`src/rtl/riscv_xcache_bus_v2.sv`:
```
// riscv_xcache_bus_v2: round-robin mux of RISC-V channels onto one memory port, in-order read-return routing. Rev 1.0
// Define RV_XCACHE_BUS_PERF_EN to build the per-channel stall counters (otherwise perf_stall_cnt is tied to 0).
`default_nettype none

module riscv_xcache_bus_v2 #(
  parameter int RV_NUM       = 4,
  parameter int ADDR_WIDTH   = 32,
  parameter int DATA_WIDTH   = 32,
  parameter int OUTSTD_DEPTH = 4
) (
  input  logic                            clk,
  input  logic                            rst,
  input  logic [7:0]                      rv_part        [RV_NUM],
  input  logic                            rv_re          [RV_NUM],
  input  logic [DATA_WIDTH/8-1:0]         rv_we          [RV_NUM],
  input  logic [ADDR_WIDTH-1:0]           rv_addr        [RV_NUM],
  input  logic [DATA_WIDTH-1:0]           rv_wdata       [RV_NUM],
  output logic                            rv_ready       [RV_NUM],
  output logic                            rv_valid       [RV_NUM],
  output logic [DATA_WIDTH-1:0]           rv_rdata       [RV_NUM],
  input  logic                            mem_rdy,
  output logic [7:0]                      mem_part,
  output logic                            mem_re,
  output logic [DATA_WIDTH/8-1:0]         mem_we,
  output logic [ADDR_WIDTH-1:0]           mem_ad,
  output logic [DATA_WIDTH-1:0]           mem_di,
  input  logic [DATA_WIDTH-1:0]           mem_do,
  input  logic                            mem_do_vld,
  output logic [$clog2(OUTSTD_DEPTH):0]   outstd_cnt,
  output logic                            err_unexp_vld,
  output logic [31:0]                     perf_stall_cnt [RV_NUM]
);

  localparam int IDX_W = (RV_NUM > 1) ? $clog2(RV_NUM) : 1;
  localparam int PTR_W = $clog2(OUTSTD_DEPTH);
  localparam int CNT_W = PTR_W + 1;

  logic [RV_NUM-1:0] req;
  logic [RV_NUM-1:0] elig;
  logic [RV_NUM-1:0] pend;
  logic [IDX_W-1:0]  rrpt;
  logic [IDX_W-1:0]  rrpt_nxt;
  logic [IDX_W-1:0]  grant;
  logic [IDX_W-1:0]  head;
  logic              grant_valid;
  logic              accept;
  logic              push;
  logic              pop;
  logic              fifo_full;
  logic              fifo_empty;
  logic [IDX_W-1:0]  fifo_mem [OUTSTD_DEPTH];
  logic [PTR_W-1:0]  wr_ptr;
  logic [PTR_W-1:0]  rd_ptr;

  assign fifo_full  = (outstd_cnt == CNT_W'(OUTSTD_DEPTH));
  assign fifo_empty = (outstd_cnt == '0);

  always_comb begin
    for (int i = 0; i < RV_NUM; i++) begin
      req[i]  = rv_re[i] | (|rv_we[i]);
      elig[i] = req[i] & ~pend[i] & (~rv_re[i] | ~fifo_full);
    end
  end

  // Scan downward so the eligible channel closest to rrpt is the last one written.
  always_comb begin
    grant_valid = 1'b0;
    grant       = '0;
    for (int k = RV_NUM - 1; k >= 0; k--) begin
      if (elig[(int'(rrpt) + k) % RV_NUM]) begin
        grant_valid = 1'b1;
        grant       = IDX_W'((int'(rrpt) + k) % RV_NUM);
      end
    end
  end

  assign accept   = grant_valid & mem_rdy;
  assign rrpt_nxt = (int'(grant) == RV_NUM - 1) ? '0 : grant + 1'b1;
  assign push     = accept & rv_re[grant] & ~fifo_full;
  assign pop      = mem_do_vld & ~fifo_empty;
  assign head     = fifo_mem[rd_ptr];

  assign mem_part = rv_part[grant];
  assign mem_ad   = rv_addr[grant];
  assign mem_di   = rv_wdata[grant];
  assign mem_re   = grant_valid & rv_re[grant];
  assign mem_we   = grant_valid ? rv_we[grant] : '0;

  always_comb begin
    for (int i = 0; i < RV_NUM; i++) begin
      rv_ready[i] = accept & (int'(grant) == i);
    end
  end

  always_ff @(posedge clk) begin
    if (push) begin
      fifo_mem[wr_ptr] <= grant;
    end
  end

  always_ff @(posedge clk or posedge rst) begin
    if (rst) begin
      rrpt          <= '0;
      wr_ptr        <= '0;
      rd_ptr        <= '0;
      outstd_cnt    <= '0;
      pend          <= '0;
      err_unexp_vld <= 1'b0;
      for (int i = 0; i < RV_NUM; i++) begin
        rv_valid[i] <= 1'b0;
        rv_rdata[i] <= '0;
      end
    end else begin
      if (accept) begin
        rrpt <= rrpt_nxt;
      end
      if (push) begin
        wr_ptr <= wr_ptr + 1'b1;
      end
      if (pop) begin
        rd_ptr <= rd_ptr + 1'b1;
      end
      if (push && !pop) begin
        outstd_cnt <= outstd_cnt + 1'b1;
      end else if (pop && !push) begin
        outstd_cnt <= outstd_cnt - 1'b1;
      end
      if (mem_do_vld && fifo_empty) begin
        err_unexp_vld <= 1'b1;
      end
      for (int i = 0; i < RV_NUM; i++) begin
        rv_valid[i] <= pop & (int'(head) == i);
        if (pop && int'(head) == i) begin
          rv_rdata[i] <= mem_do;
          pend[i]     <= 1'b0;
        end
        if (push && int'(grant) == i) begin
          pend[i] <= 1'b1;
        end
      end
    end
  end

`ifdef RV_XCACHE_BUS_PERF_EN
  always_ff @(posedge clk or posedge rst) begin
    if (rst) begin
      for (int i = 0; i < RV_NUM; i++) begin
        perf_stall_cnt[i] <= '0;
      end
    end else begin
      for (int i = 0; i < RV_NUM; i++) begin
        if (req[i] && !rv_ready[i] && perf_stall_cnt[i] != 32'hFFFF_FFFF) begin
          perf_stall_cnt[i] <= perf_stall_cnt[i] + 32'd1;
        end
      end
    end
  end
`else
  always_comb begin
    for (int i = 0; i < RV_NUM; i++) begin
      perf_stall_cnt[i] = '0;
    end
  end
`endif

endmodule

`default_nettype wire
```
`config.mk`:
```
export PLATFORM = asap7
export DESIGN_NAME = riscv_xcache_bus_v2
export DESIGN_NICKNAME = d
export VERILOG_FILES = /design/src/rtl/riscv_xcache_bus_v2.sv
export SDC_FILE = /design/constraint.sdc
export NUM_CORES = 1
export LEC_CHECK = 0
export BUFFER_PORTS_ARGS = -buffer_cell BUFx2_ASAP7_75t_R
export CORE_AREA = 1 1 22.5 22.7
export CORNER = TC
export DETAILED_ROUTE_END_ITERATION = 10
export DIE_AREA = 0 0 23.5 23.7
export GPL_TIMING_DRIVEN = 0
export PLACE_DENSITY_LB_ADDON = 0.12
export SYNTH_ARGS = -nofsm -noshare
export SYNTH_HDL_FRONTEND = slang
export SYNTH_SLANG_ARGS = --single-unit
```
`constraint.sdc`:
```
# times in ps, capacitances in fF
create_clock -name clk -period 580 [get_ports clk]
set_input_delay 116 -clock clk [delete_from_list [all_inputs] [get_ports clk]]
set_output_delay 116 -clock clk [all_outputs]
set_load 1 [all_outputs]
```
==> metrics.txt, run 1 <==
status=finished, violations left; violated checks=setup timing; # hold bufs at CTS=0; Post-synth top flop=DFFASRHQNx1; Final Hold Viols=0; GRT overflow=0; Final Cycle Share=105%; WL M3=2650 µm; Max Cap Violations=0; Syn. warnings=1; CTS Buffer Depth=2; # setup viols final=76; num ports=689; Critical Path AT=493 ps; drt pass-1 iters=5; post-DR vias/cell=6.47; most frequent cells in the layout=BUFx2, AND2x2, OA21x2; register area share after synthesis=36.2%; area added between synthesis and finish=46.4%; Cells after Synth=1361; ys async rst share=94.8%; critical path data required time=464 ps; ratio of cells with drive above 1 in the final layout=60.0%; DR DRC count=0; Die Y=23.7 µm; worst min-delay path class=primary input to async pin; DIE AREA=557 µm²; Inserted Clock Buffers=17; Clock Latency Late Sink=80 ps; die width=23.5 µm; largest area contributor in the netlist=DFFASRHQNx1; first-pass GRT wire length=8640 µm; synth top area cells=DFFASRHQNx1, OA21x2, AND2x2; FP Rows=80; Clock Sink Count=154; crit start category=flip-flop; Clock Skews=8.27 ps; DPL Wire Length=5090 µm; Max Clk Rate=1.64 GHz; Max transition margin=71.8%; most common cell after layout, fill and taps aside=BUFx2; H-tree Lvls=4; worst slew pin tran=90.3 ps; core area=463 µm²; RSZ-0062 raised after global routing=yes; DR iter-0 viols=192; Final ANT Viol Nets=0; setup slack, reg-to-reg=132 ps; Clk Tree Root Cell=BUFx8; CP Capture Type=primary output; max-slew violations=0; final core utilization=50.4%; setup ws final=-28.6 ps; Total GRT Usage=12.6%; final WL=6090 µm; drt wl/cell=2.52 µm; Layout Nets=2584; WS Path Type=flip-flop to primary output; Cell Area, Synth=159 µm²; number of global-route vias before repair=14600; largest net degree at the start of global routing=44; Tmin final=609 ps; M2 wire length=2000 µm; Final GP Congestion=0.622; antenna cells=0; via count=15600; CP max FO=10; routed wl M4=881 µm; Synth top area share=34.7%; effective utilization at floorplan=34.4%; syn_area_per_cell=0.117 µm²; I/O Buffers=560; clock slew seen by the registers of the worst setup and hold paths=14 ps; Yosys cell types=38; Synth Register Bits=154; CTS tree=built
## per-stage QoR
stage	area, µm²	cells	setup TNS, ps	hold slack (ps)	setup WS [ps]
finish	233	2413	-1781	49.2	-28.6
global route	233	2413	-2889	47.8	-41.3
CTS	231	2405	-1872	48.7	-29.3
detailed placement	218	2356	-2615	58.0	-44.4
global placement	217	2353	-12602	57.1	-83.2
floorplan	171	1633	0	52.4	38.4
## synth_stat cells (5+ instances only)
master / number
NAND2x1: 13
AND2x2: 236
INVx1: 157
AO21x1: 147
OR4x1: 5
DFFASRHQNx1: 146
NOR2x1: 9
OR2x2: 43
XNOR2x2: 6
AND3x1: 9
OAI21x1: 10
OA211x2: 5
BUFx3: 8
OA21x2: 209
DFFHQNx1: 8
OR3x1: 110
BUFx2: 207
## metal layers
metal / part of all wire, % / vias to the layer above / GRT usage [%]
M1: - / 5782 / -
M2: 33 / 8014 / 24.9
M3: 44 / 1356 / 23.9
M4: 14 / 452 / 7.41
M5: 9.1 / 2 / 6.32
M6: 0 / 2 / 0
M7: 0 / - / 0
## worst max-delay path, stage by stage, from the launching register on
cell	delay [ps]
DFFASRHQNx1	74
AND2x4	34
AO31x2	26
OR3x1	30
AO33x2	45
OR3x2	43
BUFx6f	25
BUFx12f	22
BUFx12f	21
AND2x4	19
AO21x1	25
OA21x2	25
BUFx3	18
## what timing repair did
item | 4_1_cts | 5_1_grt
pin swaps | 7 | 12
endpoints found under the setup margin | 79 | 77
resized for setup | 143 | 27
cloned | 5 | 5
setup buffers | 12 | 3
## path summary, 6_finish.rpt
path / start / end / depth (start not counted)
worst max-delay path: outstd_cnt[1] / mem_di[3] / 12
worst min-delay path: rst / rv_rdata[83] / 2
worst max register to register: outstd_cnt[1] / fifo_mem[1][1] / 12
worst min register to register: fifo_mem[0][0] / fifo_mem[0][0] / 1
max in group asynchronous: rst / rv_rdata[96] / 3
min in group clk: fifo_mem[0][0] / fifo_mem[0][0] / 1
## sequential cells by signal, indices dropped and copies added (netlist names)
signal	count
outstd_cnt	3
pend	4
rv_valid	4
fifo_mem	8
err_unexp_vld	1
rd_ptr	2
wr_ptr	2
rrpt	2
rv_rdata	128
## logic make-up after synthesis
family | Yosys count | share of synthesized area, %
AO/OA/AOI/OAI | 395 | 25.0
XOR/XNOR | 6 | 0.604
flip-flops | 154 | 36.2
buffers and inverters | 374 | 14.3
AND/OR/NAND/NOR | 430 | 23.8
other | 2 | 0.0549
## layout make-up
cell class              count  area [µm²]
fillers                  2658         230
multi-input cells         831        79.7
flip-flops and latches    154        57.7
repair buffers            588        46.6
plain buffers             216        18.7
tie cells                 274        12.0
inverters                 158        6.97
clock buffers              21        5.73
well taps                 160        4.67
clock inverters            11        1.28
Power of run 1 is not shown: default switching activity piles up to over one toggle a cycle in this logic, so the estimate is an artifact.
==> run 2: changes to the inputs <==
CORE_AREA = 1 1 22.9 23.1   (was 1 1 22.5 22.7)
CTS_BUF_LIST = BUFx2_ASAP7_75t_R BUFx4_ASAP7_75t_R BUFx8_ASAP7_75t_R   (was unset)
DIE_AREA = 0 0 23.9 24.1   (was 0 0 23.5 23.7)
==> run 2 against run 1 <==
- sequential share of layout area is 0.28 points higher
- the run still ends with setup timing unresolved
- via count is 1.8% lower
- final cell count barely moved
- critical path depth is the same
- cell area fell by 1.1%
- sequential cell count stayed put
- utilization shrank 2.1 points
- clock-buffer cell count shrank 1
==> metrics.txt, run 2 (synthesis results as in run 1) <==
Final Cycle Share=103%; violated checks=setup timing; H-tree Lvls=4; Inserted Clock Buffers=17; Final GP Congestion=0.606; # setup viols final=77; via count=15300; critical path data required time=464 ps; Clock Sink Count=154; max-slew violations=0; DIE AREA=576 µm²; WS Path Type=primary input to primary output; Layout Nets=2584; worst min-delay path class=flip-flop to flip-flop; die width=23.9 µm; Total GRT Usage=12.4%; final WL=6170 µm; ratio of cells with drive above 1 in the final layout=60.1%; Final Hold Viols=0; drt pass-1 iters=4; CP Capture Type=primary output; biggest regs=rv_rdata x128, fifo_mem x8; most used cell, CP=BUFx3; clock slew seen by the registers of the worst setup and hold paths=17 ps; num ports=689; antenna cells=0; Tmin final=600 ps; post-DR vias/cell=6.35; Die Y=24.1 µm; CP max FO=10; CTS Buffer Depth=2; Clock Skews=6.22 ps; delay-heaviest family, CP=simple AND/OR/NAND/NOR gates; most frequent cells in the layout=BUFx2, AND2x2, OA21x2; DR DRC count=0; I/O Buffers=560; first-pass GRT wire length=8740 µm; core area=478 µm²; worst path cell trace=BUFx3, OR4x1, OR2x2, AO211x2, AO33x2, OR3x2, BUFx6f, BUFx12f, AND2x2, OR3x1, OA21x2, BUFx3; crit start category=primary input; DPL Wire Length=5130 µm; status=finished, violations left; Largest register FFs=128; final core utilization=48.2%; Biggest register=rv_rdata; Final ANT Viol Nets=0; number of global-route vias before repair=14400; DR iter-0 viols=293; worst slew pin tran=115 ps; Clk Tree Root Cell=BUFx8; setup ws final=-20.2 ps; area added between synthesis and finish=44.8%; CTS tree=built; Max Clk Rate=1.67 GHz; RSZ-0062 raised after global routing=yes; Max transition margin=64.0%; drt wl/cell=2.55 µm; GRT overflow=0; effective utilization at floorplan=33.3%; Critical Path AT=484 ps; largest net degree at the start of global routing=47; Clock Latency Late Sink=66 ps; WP buf/inv=4; most common cell after layout, fill and taps aside=BUFx2; setup TNS=-1103 ps; CP max stage cell=OR3x2; critical path's largest stage delay=52 ps; # hold bufs at CTS=0; setup slack, reg-to-reg=107 ps; Max Cap Violations=0; FP Rows=81
==> run 2: changes by cell type in the layout (fill, tap and decap cells not counted), sizes merged <==
cell / previous run / this run
BUF: 825 / 824
CKINVDC: 1 / 0
INV: 168 / 169
==> run 2: worst paths after layout <==
check	start	to	cells past startpoint
worst max-delay path	rv_re[2]	mem_di[3]	12
max in group asynchronous	rst	rv_rdata[68]	4
worst max register to register	outstd_cnt[0]	fifo_mem[1][1]	13
worst min register to register	fifo_mem[0][0]	fifo_mem[0][0]	1
min in group asynchronous	rst	rv_rdata[84]	2
worst min-delay path	fifo_mem[0][0]	fifo_mem[0][0]	1
==> run 2: area by class of cell <==
type | count | area (µm²)
fill | 2730 | 248
multi-input combinational | 831 | 80.4
sequential | 154 | 57.7
timing repair buffer | 588 | 46.2
buffer | 216 | 18.7
tie | 274 | 12.0
inverter | 158 | 6.97
tap | 162 | 4.72
clock buffer | 20 | 3.19
clock inverter | 11 | 0.904
==> run 2: timing repair <==
action                     CTS  global route
gates cloned                 5             2
setup buffers                7            11
gates resized for setup    121            50
setup endpoints to repair   79            77
pin swaps                   17            11
==> run 2: metrics by stage <==
stage | instance area [µm²] | hold slack [ps] | worst slack, ps | cells
floorplan | 171 | 52.4 | 38.4 | 1633
global placement | 217 | 55.1 | -83.5 | 2355
detailed placement | 218 | 56.6 | -47.6 | 2358
CTS | 228 | 56.6 | -22.3 | 2401
global route | 231 | 57.9 | -33.8 | 2414
finish | 231 | 55.8 | -20.2 | 2414
==> run 2: worst register-to-register path, stage delays in order (launching register included) <==
cell	delay [ps]
DFFASRHQNx1	74
NAND2x1	21
OA211x2	41
OR2x6	28
AO33x2	49
OR3x2	52
BUFx6f	27
BUFx3	18
BUFx6f	18
NAND2x2	11
AO221x2	43
BUFx6f	30
OR2x2	26
OA21x2	21
==> run 2: per-layer routing <==
metal  track usage [%]  up-vias  routed length, µm
M1                   -     5780                  -
M2                25.3     7845               2060
M3                21.9     1257               2540
M4                8.07      449                949
M5                7.01        0                618
M6                   0        0                  0
M7                   0        -                  0
Power of run 2 is left out for the same reason.
